$ cat config.mk
export PLATFORM = asap7
export DESIGN_NAME = tap_ctrl_flat
export DESIGN_NICKNAME = d
export VERILOG_FILES = /design/src/rtl/tap_ctrl_if.sv /design/src/rtl/tap_ctrl.sv /design/src/flat_wrapper.sv
export SDC_FILE = /design/constraint.sdc
export NUM_CORES = 1
export LEC_CHECK = 0
export BUFFER_PORTS_ARGS = -buffer_cell BUFx4_ASAP7_75t_R
export CAP_MARGIN = 20
export CORE_UTILIZATION = 56
export CORNER = BC
export CTS_CLUSTER_SIZE = 28
export DETAILED_ROUTE_END_ITERATION = 16
export PLACE_DENSITY = 0.8
export SYNTH_ARGS = -nofsm -noshare
export SYNTH_HDL_FRONTEND = slang
export SYNTH_SLANG_ARGS = --single-unit
$ cat constraint.sdc
# times in ps, capacitances in fF
create_clock -name TCK -period 180 [get_ports TCK]
set_input_delay 27 -clock TCK [delete_from_list [all_inputs] [get_ports TCK]]
set_output_delay 27 -clock TCK [all_outputs]
set_load 2 [all_outputs]
$ cat src/rtl/tap_ctrl_if.sv
// -----------------------------------------------------------------------------
// tap_ctrl_if
//   JTAG pin bundle between the external test access port and the TAP
//   controller. TCK and TRST stay plain ports on the controller itself.
//
//   Signals:
//     TMS     test mode select, driven by the tester, sampled on posedge TCK
//     TDI     serial data in, driven by the tester
//     TDO     serial data out, driven by the controller on negedge TCK
//     tdo_en  TDO output enable, driven by the controller
//
//   Modports:
//     master  tester / pin side  (drives TMS, TDI)
//     slave   TAP controller     (drives TDO, tdo_en)
// -----------------------------------------------------------------------------
interface tap_ctrl_if;
    logic TMS;
    logic TDI;
    logic TDO;
    logic tdo_en;

    modport master (
        output TMS,
        output TDI,
        input  TDO,
        input  tdo_en
    );

    modport slave (
        input  TMS,
        input  TDI,
        output TDO,
        output tdo_en
    );
endinterface

$ cat src/rtl/tap_ctrl.sv
// -----------------------------------------------------------------------------
// tap_ctrl
//   IEEE 1149.1 TAP controller for the boundary-scan register (BSR) chain.
//   Decodes TMS into the 16-state TAP FSM, holds the instruction register,
//   produces capture/shift/update strobes plus select/mode for the BSR, owns
//   the bypass register (and optionally the 32-bit ID register) and muxes TDO.
//
//   Optional feature macro: TAP_IDCODE_EN
//     defined     -> 32-bit ID register, OP_IDCODE decoded, reset instr = IDCODE
//     not defined -> no ID register, OP_IDCODE behaves as BYPASS,
//                    reset instr = BYPASS (all ones)
//
//   Ports:
//     TCK         in   test clock
//     TRST        in   test reset, asynchronous, active-low
//     jtag        if   slave side of tap_ctrl_if (TMS, TDI in; TDO, tdo_en out)
//     bsr_tdo     in   serial out of the last BSR cell
//     dr_capture  out  state == CAPTURE_DR
//     dr_shift    out  state == SHIFT_DR
//     dr_update   out  state == UPDATE_DR
//     bsr_select  out  current instruction is EXTEST or SAMPLE/PRELOAD
//     mode        out  1 = BSR drives pins/core (EXTEST only)
//     tlr_reset   out  state == TEST_LOGIC_RESET
//     ir_out      out  current (updated) instruction
// -----------------------------------------------------------------------------
module tap_ctrl #(
    parameter int unsigned     IR_W       = 4,
    parameter logic [IR_W-1:0] OP_EXTEST  = 'h0,
    parameter logic [IR_W-1:0] OP_SAMPLE  = 'h1,
    parameter logic [IR_W-1:0] OP_IDCODE  = 'h2,
    parameter logic [31:0]     IDCODE_VAL = 32'h1000_0001
) (
    input  logic            TCK,
    input  logic            TRST,
    tap_ctrl_if.slave       jtag,
    input  logic            bsr_tdo,
    output logic            dr_capture,
    output logic            dr_shift,
    output logic            dr_update,
    output logic            bsr_select,
    output logic            mode,
    output logic            tlr_reset,
    output logic [IR_W-1:0] ir_out
);

    typedef enum logic [3:0] {
        TLR        = 4'h0,
        RTI        = 4'h1,
        SEL_DR     = 4'h2,
        CAP_DR     = 4'h3,
        SHIFT_DR   = 4'h4,
        EXIT1_DR   = 4'h5,
        PAUSE_DR   = 4'h6,
        EXIT2_DR   = 4'h7,
        UPD_DR     = 4'h8,
        SEL_IR     = 4'h9,
        CAP_IR     = 4'hA,
        SHIFT_IR   = 4'hB,
        EXIT1_IR   = 4'hC,
        PAUSE_IR   = 4'hD,
        EXIT2_IR   = 4'hE,
        UPD_IR     = 4'hF
    } tap_state_e;

`ifdef TAP_IDCODE_EN
    localparam logic [IR_W-1:0] IR_RST = OP_IDCODE;
`else
    localparam logic [IR_W-1:0] IR_RST = '1;
`endif

    // Fixed "01" in the two LSBs lets a debugger verify IR chain integrity.
    localparam logic [IR_W-1:0] IR_CAPTURE = {{(IR_W-2){1'b0}}, 2'b01};

    tap_state_e      state_q, state_d;
    logic [IR_W-1:0] ir_q, ir_d;
    logic [IR_W-1:0] ir_sr_q, ir_sr_d;
    logic            bypass_q, bypass_d;
    logic            tdo_q, tdo_d;
    logic            tdo_en_q, tdo_en_d;

    logic            sel_bsr;
    logic            sel_extest;
    logic            sel_idcode;
    logic            sel_bypass;

`ifdef TAP_IDCODE_EN
    logic [31:0]     id_sr_q, id_sr_d;
`else
    // Keeps the ID-related parameters referenced when the feature is off.
    logic            unused_cfg;
    assign unused_cfg = ^{OP_IDCODE, IDCODE_VAL};
`endif

    // -------------------------------------------------------------------------
    // Instruction decode. Anything not recognised behaves as BYPASS.
    // -------------------------------------------------------------------------
    assign sel_extest = (ir_q == OP_EXTEST);
    assign sel_bsr    = sel_extest || (ir_q == OP_SAMPLE);
`ifdef TAP_IDCODE_EN
    assign sel_idcode = (ir_q == OP_IDCODE) && !sel_bsr;
`else
    assign sel_idcode = 1'b0;
`endif
    assign sel_bypass = !sel_bsr && !sel_idcode;

    // -------------------------------------------------------------------------
    // TAP FSM next-state logic (1149.1 TMS table)
    // -------------------------------------------------------------------------
    always_comb begin
        state_d = state_q;
        unique case (state_q)
            TLR:      state_d = jtag.TMS ? TLR      : RTI;
            RTI:      state_d = jtag.TMS ? SEL_DR   : RTI;
            SEL_DR:   state_d = jtag.TMS ? SEL_IR   : CAP_DR;
            CAP_DR:   state_d = jtag.TMS ? EXIT1_DR : SHIFT_DR;
            SHIFT_DR: state_d = jtag.TMS ? EXIT1_DR : SHIFT_DR;
            EXIT1_DR: state_d = jtag.TMS ? UPD_DR   : PAUSE_DR;
            PAUSE_DR: state_d = jtag.TMS ? EXIT2_DR : PAUSE_DR;
            EXIT2_DR: state_d = jtag.TMS ? UPD_DR   : SHIFT_DR;
            UPD_DR:   state_d = jtag.TMS ? SEL_DR   : RTI;
            SEL_IR:   state_d = jtag.TMS ? TLR      : CAP_IR;
            CAP_IR:   state_d = jtag.TMS ? EXIT1_IR : SHIFT_IR;
            SHIFT_IR: state_d = jtag.TMS ? EXIT1_IR : SHIFT_IR;
            EXIT1_IR: state_d = jtag.TMS ? UPD_IR   : PAUSE_IR;
            PAUSE_IR: state_d = jtag.TMS ? EXIT2_IR : PAUSE_IR;
            EXIT2_IR: state_d = jtag.TMS ? UPD_IR   : SHIFT_IR;
            UPD_IR:   state_d = jtag.TMS ? SEL_DR   : RTI;
            default:  state_d = TLR;
        endcase
    end

    // -------------------------------------------------------------------------
    // Instruction, IR shift, bypass and ID register next values
    // -------------------------------------------------------------------------
    always_comb begin
        ir_d     = ir_q;
        ir_sr_d  = ir_sr_q;
        bypass_d = bypass_q;

        // TLR keeps forcing the reset instruction for as long as we sit there.
        if (state_q == TLR) begin
            ir_d = IR_RST;
        end else if (state_q == UPD_IR) begin
            ir_d = ir_sr_q;
        end

        if (state_q == CAP_IR) begin
            ir_sr_d = IR_CAPTURE;
        end else if (state_q == SHIFT_IR) begin
            ir_sr_d = {jtag.TDI, ir_sr_q[IR_W-1:1]};
        end

        if (state_q == CAP_DR) begin
            bypass_d = 1'b0;
        end else if ((state_q == SHIFT_DR) && sel_bypass) begin
            bypass_d = jtag.TDI;
        end
    end

`ifdef TAP_IDCODE_EN
    always_comb begin
        id_sr_d = id_sr_q;
        if ((state_q == CAP_DR) && sel_idcode) begin
            id_sr_d = IDCODE_VAL;
        end else if ((state_q == SHIFT_DR) && sel_idcode) begin
            id_sr_d = {jtag.TDI, id_sr_q[31:1]};
        end
    end
`endif

    // -------------------------------------------------------------------------
    // TDO mux. Outside the shift states TDO keeps its last value and the
    // enable drops.
    // -------------------------------------------------------------------------
    always_comb begin
        tdo_d    = tdo_q;
        tdo_en_d = 1'b0;
        if (state_q == SHIFT_IR) begin
            tdo_d    = ir_sr_q[0];
            tdo_en_d = 1'b1;
        end else if (state_q == SHIFT_DR) begin
            tdo_en_d = 1'b1;
            if (sel_bsr) begin
                tdo_d = bsr_tdo;
`ifdef TAP_IDCODE_EN
            end else if (sel_idcode) begin
                tdo_d = id_sr_q[0];
`endif
            end else begin
                tdo_d = bypass_q;
            end
        end
    end

    // -------------------------------------------------------------------------
    // Posedge TCK state
    // -------------------------------------------------------------------------
    always_ff @(posedge TCK or negedge TRST) begin
        if (!TRST) begin
            state_q  <= TLR;
            ir_q     <= IR_RST;
            ir_sr_q  <= '0;
            bypass_q <= 1'b0;
        end else begin
            state_q  <= state_d;
            ir_q     <= ir_d;
            ir_sr_q  <= ir_sr_d;
            bypass_q <= bypass_d;
        end
    end

`ifdef TAP_IDCODE_EN
    always_ff @(posedge TCK or negedge TRST) begin
        if (!TRST) begin
            id_sr_q <= '0;
        end else begin
            id_sr_q <= id_sr_d;
        end
    end
`endif

    // -------------------------------------------------------------------------
    // Negedge TCK output launch: gives the receiver half a cycle of setup.
    // -------------------------------------------------------------------------
    always_ff @(negedge TCK or negedge TRST) begin
        if (!TRST) begin
            tdo_q    <= 1'b0;
            tdo_en_q <= 1'b0;
        end else begin
            tdo_q    <= tdo_d;
            tdo_en_q <= tdo_en_d;
        end
    end

    // -------------------------------------------------------------------------
    // Outputs
    // -------------------------------------------------------------------------
    assign jtag.TDO    = tdo_q;
    assign jtag.tdo_en = tdo_en_q;

    assign dr_capture  = (state_q == CAP_DR);
    assign dr_shift    = (state_q == SHIFT_DR);
    assign dr_update   = (state_q == UPD_DR);
    assign tlr_reset   = (state_q == TLR);
    assign bsr_select  = sel_bsr;
    assign mode        = sel_extest;
    assign ir_out      = ir_q;

endmodule

$ cat src/flat_wrapper.sv
// flat-port wrapper written by rule: the top's interface ports become plain ports
module tap_ctrl_flat 
#(
    parameter int unsigned     IR_W       = 4,
    parameter logic [IR_W-1:0] OP_EXTEST  = 'h0,
    parameter logic [IR_W-1:0] OP_SAMPLE  = 'h1,
    parameter logic [IR_W-1:0] OP_IDCODE  = 'h2,
    parameter logic [31:0]     IDCODE_VAL = 32'h1000_0001
)
  (TCK, TRST, bsr_tdo, dr_capture, dr_shift, dr_update, bsr_select, mode, tlr_reset, ir_out, jtag_TMS, jtag_TDI, jtag_TDO, jtag_tdo_en);
  tap_ctrl_if jtag_i ();
  input  logic TCK;
  input  logic TRST;
  input  logic bsr_tdo;
  output logic dr_capture;
  output logic dr_shift;
  output logic dr_update;
  output logic bsr_select;
  output logic mode;
  output logic tlr_reset;
  output logic [IR_W-1:0] ir_out;
  input wire logic [$bits(jtag_i.TMS)-1:0] jtag_TMS;
  input wire logic [$bits(jtag_i.TDI)-1:0] jtag_TDI;
  output wire logic [$bits(jtag_i.TDO)-1:0] jtag_TDO;
  output wire logic [$bits(jtag_i.tdo_en)-1:0] jtag_tdo_en;
  assign jtag_i.TMS = jtag_TMS;
  assign jtag_i.TDI = jtag_TDI;
  assign jtag_TDO = jtag_i.TDO;
  assign jtag_tdo_en = jtag_i.tdo_en;
  tap_ctrl #(.IR_W(IR_W), .OP_EXTEST(OP_EXTEST), .OP_SAMPLE(OP_SAMPLE), .OP_IDCODE(OP_IDCODE), .IDCODE_VAL(IDCODE_VAL)) u_core (.TCK(TCK), .TRST(TRST), .jtag(jtag_i), .bsr_tdo(bsr_tdo), .dr_capture(dr_capture), .dr_shift(dr_shift), .dr_update(dr_update), .bsr_select(bsr_select), .mode(mode), .tlr_reset(tlr_reset), .ir_out(ir_out));
endmodule
[Yosys cells after proc, flatten, opt, wreduce, memory -nomap -nowiden]
Index checks and enable logic that the tools add are counted.
Word-level totals
  register bits: 15
  bits in latches: 0
  RAM bits: 0
  ROM bits: 0
  input port bits: 5
  output and inout bits: 12
  logic and storage cells: 58
  memories kept: 0
Cells by class
  add/subtract/negate cells: 0
  multipliers: 0
  div/mod/pow operators: 0
  order comparisons: 0
  eq/ne operators: 16
  shifts and indexed selects: 0
  multiplexer cells: 24
  bitwise gates (word level): 0
  reduce and logical (&&, ||, !) cells: 12
Operator list (count)
  $pmux 4 s12: 1
  $eq 4x4->1 const B: 8
  $mux 4: 8
  $eq 4x3->1 const B: 4
  $mux 1: 10
  $eq 4x1->1 const B: 2
  $eq 4x2->1 const B: 2
  $logic_not 4->1: 2
  $reduce_bool 2->1: 4
  $mux 2: 3
  $mux 3: 2
  $reduce_or 2->1: 2
  $reduce_or 3->1: 1
  $logic_and 1x1->1: 1
  $logic_not 1->1: 1
  $logic_or 1x1->1: 1

[Logic depth before layout (Yosys ltp)]
Gate-level depths: netlist (run 1).
  depth in word-level cells: 6
  gate-level depth with buffers: 5

==> flow_metrics.py, run 1 <==
metrics = {
    "worst_setup_path": {
        "crit_path_end_kind": "output port",
        "reg2reg_slack_ps": -38,
        "crit_type": "flip-flop to output port",
        "crit_required_ps": 153,
        "r2r_cells": 4,
        "worst_path_max_delay_cell": "DFFASRHQNx1",
        "crit_family": "flip-flops",
        "cpPeakStageDelay_ps": 39,
        "crit_chain": "INVx1, BUFx4f",
        "crit_path_max_fanout": 2,
        "crit-reg2reg-launch": "u_core.state_q[3]",
        "cp.depth": 2,
        "crit_path_start_kind": "flip-flop",
        "critPathBufInv": 2,
        "rr_endpoint": "u_core.jtag.TDO",
        "worst_ep_arrival_time_ps": 198,
    },
    "logic_synthesis": {
        "syn_area_per_cell_um2": 0.131,
        "synth_top_area_share": 0.408,
        "yosysWarnings": 1,
        "yosys.area.top_type": "DFFASRHQNx1",
        "ys_types": 27,
        "synth_ff_type": "DFFASRHQNx1",
        "yosysMostFrequentCell": "DFFASRHQNx1",
        "netlist_area_um2": 13.9,
        "synth-seq-cells": 15,
        "yosys-top-cells-count": "DFFASRHQNx1 (15), INVx1 (14), AO21x1 (9)",
        "synth.area.top_cells": "DFFASRHQNx1 (41%), AO21x1 (5.7%), AO222x2 (5.0%)",
        "async_reset_ff_frac": 1.00,
        "synthCells": 106,
        "ys_seq_area_frac": 0.408,
    },
    "pwr": {
        "p_leak_nw": 12.5,
        "p_per_area_nw_per_um2": 44000,
        "fin_total_pwr_mw": 0.900,
        "peakVddDrop_v": 0.0197,
    },
    "route": {
        "drtAntennaViolNets": 0,
        "wl_per_cell_um": 1.70,
        "drc_errors": 0,
        "firstDrtPassIters": 3,
        "dr.first_iter.drc_count": 27,
        "via_count": 1275,
        "drt_wl_total_um": 344,
        "via_per_inst": 6.31,
    },
    "final_layout": {
        "antenna_cells": 0,
        "regArea_um2": 5.69,
        "drive_above_1_share": 0.470,
        "areaGrowthSynthToFinish_pct": 46.8,
        "nNetsFinal": 172,
        "nFillCells": 95,
        "multi_input_area_um2": 6.84,
    },
    "place": {
        "place.gp.congestion": 0.484,
        "hpwl_um": 238,
        "io_buffers": 16,
    },
    "run_status": {
        "status": "finished, violations left",
        "violations": "setup timing",
    },
    "cts": {
        "cts_tree": "done",
        "clk_path_buf_depth": 2,
        "cts_num_sinks": 15,
        "cts.clk_slew.worst_paths_ps": 22,
        "cts-root-buf": "BUFx2",
        "htreeDepth": 1,
        "cts-buffers-inserted": 3,
        "worstSkewPairLatency_ps": 38,
    },
    "die": {
        "design.core.area_um2": 23.9,
        "rows": 18,
        "die_y_um": 6.99,
        "dieArea_um2": 48.8,
        "fp.dieW_um": 6.99,
        "start_util": 0.583,
        "num_io_pins": 17,
    },
    "global_route": {
        "grt_overflow": 0,
        "grt_pass1_wl_um": 557,
        "grt_pass1_vias": 1181,
        "grt_util_all_layers": 0.0905,
        "grt_start_max_net_pins": 16,
    },
    "timing": {
        "holdWs_ps": 6.24,
        "tightest_slew_ps": 32.3,
        "maxSlewViolCount": 0,
        "clock_skew_ps": 7.86,
        "relSlewSlack": 0.899,
        "timing.final.ws_setup_ps": -44.9,
        "setup_violations": 7,
        "hold_viol_final": 0,
        "rsz0062_at_grt": "true",
    },
    "min_path": {
        "hold_class": "primary input to asynchronous set/reset pin",
    },
    "job": {
        "maxCapViolCount": 0,
    },
}
-- registers in the layout, summed over array words and instances, names as in the netlist --
register            flops
u_core.bypass_q         1
u_core.ir_sr_q          4
u_core.ir_out           4
u_core.state_q          4
u_core.jtag.TDO         1
u_core.jtag.tdo_en      1
-- logic make-up (layout without fill, tap and decap cells) --
family,count (synthesis),in the layout,share of synthesized area
AOI/OAI and AO/OA,27,27,0.220
xor gates and xnor gates,1,1,0.0115
buffers and inverters,25,71,0.114
other,1,15,0.00314
DFF,15,15,0.408
and+or+nand+nor,37,37,0.243
-- placed cells by master (no fill, tap or decap) --
cell         instances
OR3x2                1
AOI21x1              1
INVx3                1
BUFx4                9
TIEHIx1             15
AO21x1               9
NOR2x2               1
INVx1               14
BUFx12f              1
AND4x1               3
BUFx3               26
NAND2x1              7
BUFx6f               3
AND3x4               2
OR3x1                8
BUFx2                4
DFFASRHQNx1         15
OAI21x1              3
BUFx8                1
XNOR2x2              1
AND2x2               2
AO222x2              4
AND3x1               4
OR4x1                2
OA211x2              3
BUFx4f               8
OA21x2               4
OR2x2                3
AO32x1               3
INVx2                4
NOR2x1               4
-- final cells by class --
class                           count  share of cell area
Multi-Input combinational cell     65               0.335
Tap cell                           36              0.0514
Inverter                           17              0.0407
Clock buffer                        4              0.0193
Clock inverter                      2             0.00428
Timing Repair Buffer               48               0.240
Tie cell                           15              0.0321
Sequential cell                    15               0.278
-- worst register-to-register path: stages (launching register included) --
cell and delay, ps:
DFFASRHQNx1 53, NAND2x1 17, OR2x2 20, AO21x1 14
AO32x1 19
-- per-stage QoR --
stage / instances / worst slack [ps] / instance area, um^2 / setup TNS (ps) / util
3_5_place_dp: 187 / -43.1 / 18.4 / -84.5 / 0.772
5_1_grt: 202 / -49.5 / 20.4 / -213 / 0.856
4_1_cts: 198 / -42.9 / 19.8 / -175 / 0.828
2_1_floorplan: 120 / -50.0 / 14.6 / -90.1 / -
3_3_place_gp: 187 / -38.3 / 18.4 / -76.1 / 0.772
6_report: 202 / -44.9 / 20.4 / -189 / 0.856
-- worst max-delay path by stage --
stage	from	end
after floorplan	u_core.state_q[2]	u_core.jtag.TDO
after detailed placement	u_core.state_q[3]	u_core.jtag.TDO
final	u_core.jtag.TDO	jtag_TDO
after global placement	u_core.state_q[3]	u_core.jtag.TDO
after global routing	u_core.jtag.TDO	jtag_TDO
after CTS	u_core.jtag.TDO	jtag_TDO
-- report_power, final --
group          leakage [nW]  total (mW)  switching (mW)  internal, mW
registers              1.73       0.214          0.0342         0.179
clock network         0.315      0.0989          0.0490        0.0499
logic                  10.5       0.588           0.268         0.320
-- layer usage --
layer	global-route usage	share of wire	routed length, um
M2	0.190	0.33	112
M3	0.196	0.51	177
M4	0.0168	0.12	41
M5	0.0370	0.038	13
M6	0	0	0
M7	0	0	0
-- what timing repair did --
item,in CTS,in global routing
pin swaps,6,4
endpoints found under the hold margin,13,0
setup buffers,7,6
hold buffers,1,0
endpoints found under the setup margin,8,9
resized for setup,13,10
Note: power is estimated with default switching activity, not from simulation.
==> run 2: changes to the inputs <==
--- a/config.mk
+++ b/config.mk
@@ -5,9 +5,10 @@
 export SDC_FILE = /design/constraint.sdc
 export NUM_CORES = 1
 export LEC_CHECK = 0
+export ABC_AREA = 1
 export BUFFER_PORTS_ARGS = -buffer_cell BUFx4_ASAP7_75t_R
 export CAP_MARGIN = 20
-export CORE_UTILIZATION = 56
+export CORE_UTILIZATION = 57
 export CORNER = BC
 export CTS_CLUSTER_SIZE = 28
 export DETAILED_ROUTE_END_ITERATION = 16
==> run 2 against run 1 <==
The run still ends with setup timing unresolved; clock-buffer cell count unchanged; clock power increased by 0.8%; combinational power up 28%; via count is 0.39% higher; clock skew down 0.52 ps; synthesized cell count grew 18%; die area grew 9.5%; design area is 13% higher; hold slack got worse by 0.71 ps; largest power group unchanged.
==> flow_metrics.py, run 2 <==
metrics = {
    "run_status": {
        "status": "finished, violations left",
        "violations": "setup timing",
    },
    "timing": {
        "hold_viol_final": 0,
        "clock_skew_ps": 7.34,
        "rsz0062_at_grt": "true",
        "relSlewSlack": 0.877,
        "maxSlewViolCount": 0,
        "timing.final.ws_setup_ps": -44.9,
        "setup_violations": 7,
        "tightest_slew_ps": 39.2,
    },
    "place": {
        "placedCellCount": 207,
        "io_buffers": 16,
        "hpwl_um": 239,
        "placed_area_um2": 20.7,
        "place_ws_ps": -41.1,
        "place.gp.congestion": 0.477,
    },
    "pwr": {
        "p_leak_nw": 15.1,
        "p_per_area_nw_per_um2": 46300,
        "peakVddDrop_v": 0.0247,
        "fin_total_pwr_mw": 1.07,
    },
    "final_layout": {
        "drive_above_1_share": 0.461,
        "design_area_um2": 23.1,
        "finalNonFillerCells": 229,
        "final_cell_mix": "BUFx3 (31), NAND2x1 (19), INVx1 (16), DFFASRHQNx1 (15), TIEHIx1 (15)",
        "antenna_cells": 0,
        "areaGrowthSynthToFinish_pct": 44.0,
        "final_common_cell": "BUFx3",
        "nNetsFinal": 197,
    },
    "logic_synthesis": {
        "ys_seq_area_frac": 0.354,
        "synth_top_area_share": 0.354,
        "yosys.area.top_type": "DFFASRHQNx1",
        "synth.area.top_cells": "DFFASRHQNx1 (35%), NAND2x1 (11%), OAI21x1 (8.7%)",
        "synthCells": 125,
        "syn_area_per_cell_um2": 0.129,
        "yosysWarnings": 1,
        "async_reset_ff_frac": 1.00,
        "yosysMostFrequentCell": "NAND2x1",
        "yosys-top-cells-count": "NAND2x1 (21), INVx1 (18), DFFASRHQNx1 (15)",
        "synth_ff_type": "DFFASRHQNx1",
        "ys_types": 24,
        "synth-seq-cells": 15,
        "netlist_area_um2": 16.1,
    },
    "global_route": {
        "grt_start_max_net_pins": 16,
        "grt_pass1_vias": 1259,
        "grt_overflow": 0,
        "grt_pass1_wl_um": 562,
        "grt_util_all_layers": 0.0855,
    },
    "route": {
        "drc_errors": 0,
        "dr.first_iter.drc_count": 20,
        "via_count": 1280,
        "wl_per_cell_um": 1.52,
        "drtAntennaViolNets": 0,
        "drt_wl_total_um": 349,
        "firstDrtPassIters": 2,
        "via_per_inst": 5.59,
    },
    "worst_setup_path": {
        "reg2reg_slack_ps": -45,
        "crit_path_max_fanout": 3,
        "crit_path_end_kind": "flip-flop",
        "crit_chain": "BUFx3, NOR2x2, AND2x4, NOR2x2, AOI21x1, OAI21x1",
        "crit_path_start_kind": "flip-flop",
        "worst_ep_arrival_time_ps": 159,
        "cpPeakStageDelay_ps": 56,
        "crit_type": "flip-flop to flip-flop",
        "worst_path_max_delay_cell": "DFFASRHQNx1",
        "crit_required_ps": 114,
        "cpMostUsedCell": "NOR2x2",
    },
    "cts": {
        "worstSkewPairLatency_ps": 37,
        "cts_num_sinks": 15,
        "htreeDepth": 1,
        "cts-buffers-inserted": 3,
        "cts_tree": "done",
        "cts.clk_slew.worst_paths_ps": 23,
        "cts-root-buf": "BUFx2",
        "clk_path_buf_depth": 2,
    },
    "job": {
        "maxCapViolCount": 0,
    },
    "die": {
        "die_y_um": 7.31,
        "design.core.area_um2": 26.9,
        "fp.dieW_um": 7.31,
        "num_io_pins": 17,
        "start_util": 0.598,
        "rows": 19,
        "dieArea_um2": 53.4,
    },
    "min_path": {
        "hold_class": "primary input to asynchronous set/reset pin",
    },
}
## run 2: cell count changes in the layout (fill, tap and decap cells not counted), sizes merged, moves of 4 or more
cell,delta
AND2,+6
AO21,-4
NAND2,+17
OAI21,+9
BUF,+5
AO222,-4
NOR2,+10
OR3,-9
INV,+5
## run 2: logic make-up (layout without fill, tap and decap cells)
group	Yosys count	count (layout)	share of synthesized area
buffers and inverters	29	81	0.117
AOI/OAI and AO/OA	26	26	0.181
other	1	15	0.00272
DFF	15	15	0.354
and+or+nand+nor	54	54	0.345
## run 2: final timing paths
check | start | endpoint | cells after the start
max reg2reg | u_core.state_q[3] | u_core.jtag.TDO | 6
max | u_core.state_q[3] | u_core.jtag.TDO | 6
max in group asynchronous | TRST | u_core.jtag.TDO | 2
min | TRST | u_core.ir_sr_q[1] | 2
min reg2reg | u_core.ir_sr_q[1] | u_core.ir_sr_q[0] | 1
min in group TCK | jtag_TDI | u_core.bypass_q | 3
## run 2: layout make-up
type,count,area (um^2)
multi-input cells,80,8.81
tie cells,15,0.656
well taps,38,1.11
repair buffers,53,5.25
flip-flops and latches,15,5.69
fillers,107,3.73
clock inverters,2,0.0875
clock buffers,4,0.394
inverters,22,1.15
## run 2: per-layer routing
| layer | vias up | track usage | wire length (um) |
|---|---|---|---|
| M7 | - | 0 | 0 |
| M6 | 0 | 0 | 0 |
| M5 | 0 | 0.0249 | 11 |
| M4 | 9 | 0.0171 | 31 |
| M3 | 79 | 0.200 | 195 |
| M2 | 690 | 0.169 | 110 |
| M1 | 502 | - | - |
## run 2: timing repair
action,in CTS,in global routing
cloned,0,0
hold buffers,1,0
setup endpoints to repair,7,9
pin swaps,9,6
endpoints found under the hold margin,13,0
gates resized for setup,17,3
setup buffers,9,7
## run 2: through the flow
stage          hold WS (ps)  TNS [ps]  utilization
2_1_floorplan          1.21     -79.8            -
3_3_place_gp           36.7     -69.4        0.769
3_5_place_dp           36.8     -73.4        0.769
4_1_cts                6.83      -151        0.836
5_1_grt                4.99      -195        0.861
6_report               5.53      -176        0.861
## run 2: report_power, final
part	switching, mW	internal (mW)
clock network	0.0497	0.0500
logic	0.381	0.371
registers	0.0335	0.187
## run 2: critical path: cells and delay by family (launching register included)
family / cells / cell delay, ps
AOI/OAI and AO/OA: 2 / 15
buffers and inverters: 1 / 20
DFF: 1 / 56
and+or+nand+nor: 3 / 34
==> run 3: changes to the inputs <==
--- a/config.mk
+++ b/config.mk
@@ -13,6 +13,7 @@
 export CTS_CLUSTER_SIZE = 28
 export DETAILED_ROUTE_END_ITERATION = 16
 export PLACE_DENSITY = 0.8
+export SETUP_SLACK_MARGIN = 5.0
 export SYNTH_ARGS = -nofsm -noshare
 export SYNTH_HDL_FRONTEND = slang
 export SYNTH_SLANG_ARGS = --single-unit
==> run 3 against run 2 <==
Register-to-register slack is essentially flat; the run still ends with setup timing unresolved; critical path depth unchanged; wire length grew 0.57%; total power grew 0.71%; design area up 0.50%; clock-buffer cell count unchanged; largest cell class unchanged; critical path type unchanged; first-iteration DRC count shrank 45%.
==> flow_metrics.py, run 3 (same netlist as run 2, synthesis figures left out) <==
metrics = {
    "run_status": {
        "status": "finished, violations left",
        "violations": "setup timing",
    },
    "worst_setup_path": {
        "cpMostUsedCell": "NOR2x2",
        "crit_path_start_kind": "flip-flop",
        "rr_endpoint": "u_core.jtag.TDO",
        "worst_path_max_delay_cell": "DFFASRHQNx1",
        "crit_path_end_kind": "flip-flop",
        "crit_type": "flip-flop to flip-flop",
        "crit_chain": "BUFx3, NOR2x2, AND2x4, NOR2x2, AOI21x1, OAI21x1",
        "crit_required_ps": 114,
        "crit-reg2reg-launch": "u_core.state_q[3]",
        "crit_path_max_fanout": 3,
        "crit_family": "flip-flops",
        "r2r_cells": 6,
        "critPathBufInv": 1,
        "crit_end": "u_core.jtag.TDO",
        "cpPeakStageDelay_ps": 56,
        "cp.depth": 6,
        "setup.worst_path.start": "u_core.state_q[3]",
        "worst_ep_arrival_time_ps": 158,
        "reg2reg_slack_ps": -45,
    },
    "cts": {
        "clk_path_buf_depth": 2,
        "cts_num_sinks": 15,
        "htreeDepth": 1,
        "worstSkewPairLatency_ps": 37,
        "cts.clk_slew.worst_paths_ps": 23,
        "cts_tree": "done",
        "cts-root-buf": "BUFx2",
        "cts-buffers-inserted": 3,
    },
    "die": {
        "design.core.area_um2": 26.9,
        "dieArea_um2": 53.4,
        "fp.dieW_um": 7.31,
        "die_y_um": 7.31,
        "start_util": 0.598,
        "rows": 19,
        "num_io_pins": 17,
    },
    "global_route": {
        "grt_pass1_wl_um": 562,
        "grt_util_all_layers": 0.0855,
        "grt_pass1_vias": 1259,
        "grt_start_max_net_pins": 16,
        "grt_overflow": 0,
    },
    "timing": {
        "holdWs_ps": 5.91,
        "hold_viol_final": 0,
        "rsz0062_at_grt": "true",
        "tightest_slew_ps": 39.6,
        "timing.final.ws_setup_ps": -44.6,
        "maxSlewViolCount": 0,
        "clock_skew_ps": 7.41,
        "setup_violations": 7,
        "relSlewSlack": 0.876,
    },
    "place": {
        "io_buffers": 16,
        "hpwl_um": 239,
        "place.gp.congestion": 0.477,
    },
    "final_layout": {
        "areaGrowthSynthToFinish_pct": 44.7,
        "final_cell_mix": "BUFx3 (28), NAND2x1 (19), INVx1 (16), DFFASRHQNx1 (15), TIEHIx1 (15)",
        "final_common_cell": "BUFx3",
        "antenna_cells": 0,
        "drive_above_1_share": 0.463,
        "nNetsFinal": 196,
        "fin_util": 0.865,
    },
    "route": {
        "via_per_inst": 5.59,
        "wl_per_cell_um": 1.54,
        "wl_m2_um": 112,
        "firstDrtPassIters": 2,
        "via_count": 1274,
        "dr.first_iter.drc_count": 11,
        "drc_errors": 0,
        "drtAntennaViolNets": 0,
        "route.m4.wl_um": 34,
        "dr_wl_m3_um": 193,
        "drt_wl_total_um": 351,
    },
    "pwr": {
        "p_per_area_nw_per_um2": 46400,
        "p_leak_nw": 15.3,
        "peakVddDrop_v": 0.0225,
        "fin_total_pwr_mw": 1.08,
    },
    "job": {
        "maxCapViolCount": 0,
    },
    "min_path": {
        "hold_class": "primary input to asynchronous set/reset pin",
    },
}
## run 3: layout make-up
type                            count  area [um^2]
Inverter                           22         1.15
Clock buffer                        4        0.394
Tie cell                           15        0.656
Multi-Input combinational cell     80         8.86
Timing Repair Buffer               52         5.31
Fill cell                         105         3.62
Sequential cell                    15         5.69
Clock inverter                      2       0.0875
Tap cell                           38         1.11
## run 3: worst min-delay path by stage
stage               start                 to  slack (ps)  cells past startpoint
CTS                  TRST  u_core.ir_sr_q[1]           7                      2
detailed placement   TRST  u_core.ir_sr_q[1]          37                      1
global route         TRST  u_core.ir_sr_q[2]           5                      2
finish               TRST  u_core.ir_sr_q[3]           6                      2
global placement     TRST  u_core.ir_sr_q[1]          37                      1
floorplan            TRST   u_core.ir_out[0]           1                      0
## run 3: routing by layer
layer  track usage  share of wire  up-vias
M1               -              -      500
M2           0.169           0.32      678
M3           0.200           0.55       85
M4          0.0171          0.097       11
M5          0.0249          0.031        0
M6               0              0        0
M7               0              0        -
## run 3: stage by stage
step / worst slack (ps) / instances / cell area, um^2 / TNS (ps)
3_5_place_dp: -41.1 / 207 / 20.7 / -73.4
6_report: -44.6 / 228 / 23.3 / -175
3_3_place_gp: -38.8 / 207 / 20.7 / -69.4
4_1_cts: -41.2 / 222 / 22.5 / -151
5_1_grt: -47.4 / 228 / 23.3 / -201
2_1_floorplan: -44.5 / 139 / 16.9 / -79.8
## run 3: worst reg2reg max path: stages, from the launching register on
cell and delay, ps:
DFFASRHQNx1 56, BUFx3 21, NOR2x2 10, AND2x4 17, NOR2x2 8, AOI21x1 9, OAI21x1 6
## run 3: what timing repair did
| action | 4_1_cts | 5_1_grt |
|---|---|---|
| hold buffers | 1 | 0 |
| pin swaps | 9 | 12 |
| setup buffers | 9 | 7 |
| gates resized for setup | 18 | 8 |
| setup endpoints to repair | 8 | 13 |
| endpoints found under the hold margin | 13 | 0 |
## run 3: power by group
group	internal, mW	leakage (nW)	total [mW]	switching (mW)
clock network	0.0499	0.315	0.0980	0.0481
logic	0.377	13.2	0.761	0.385
registers	0.187	1.73	0.220	0.0335
total	0.613	15.3	1.08	0.466
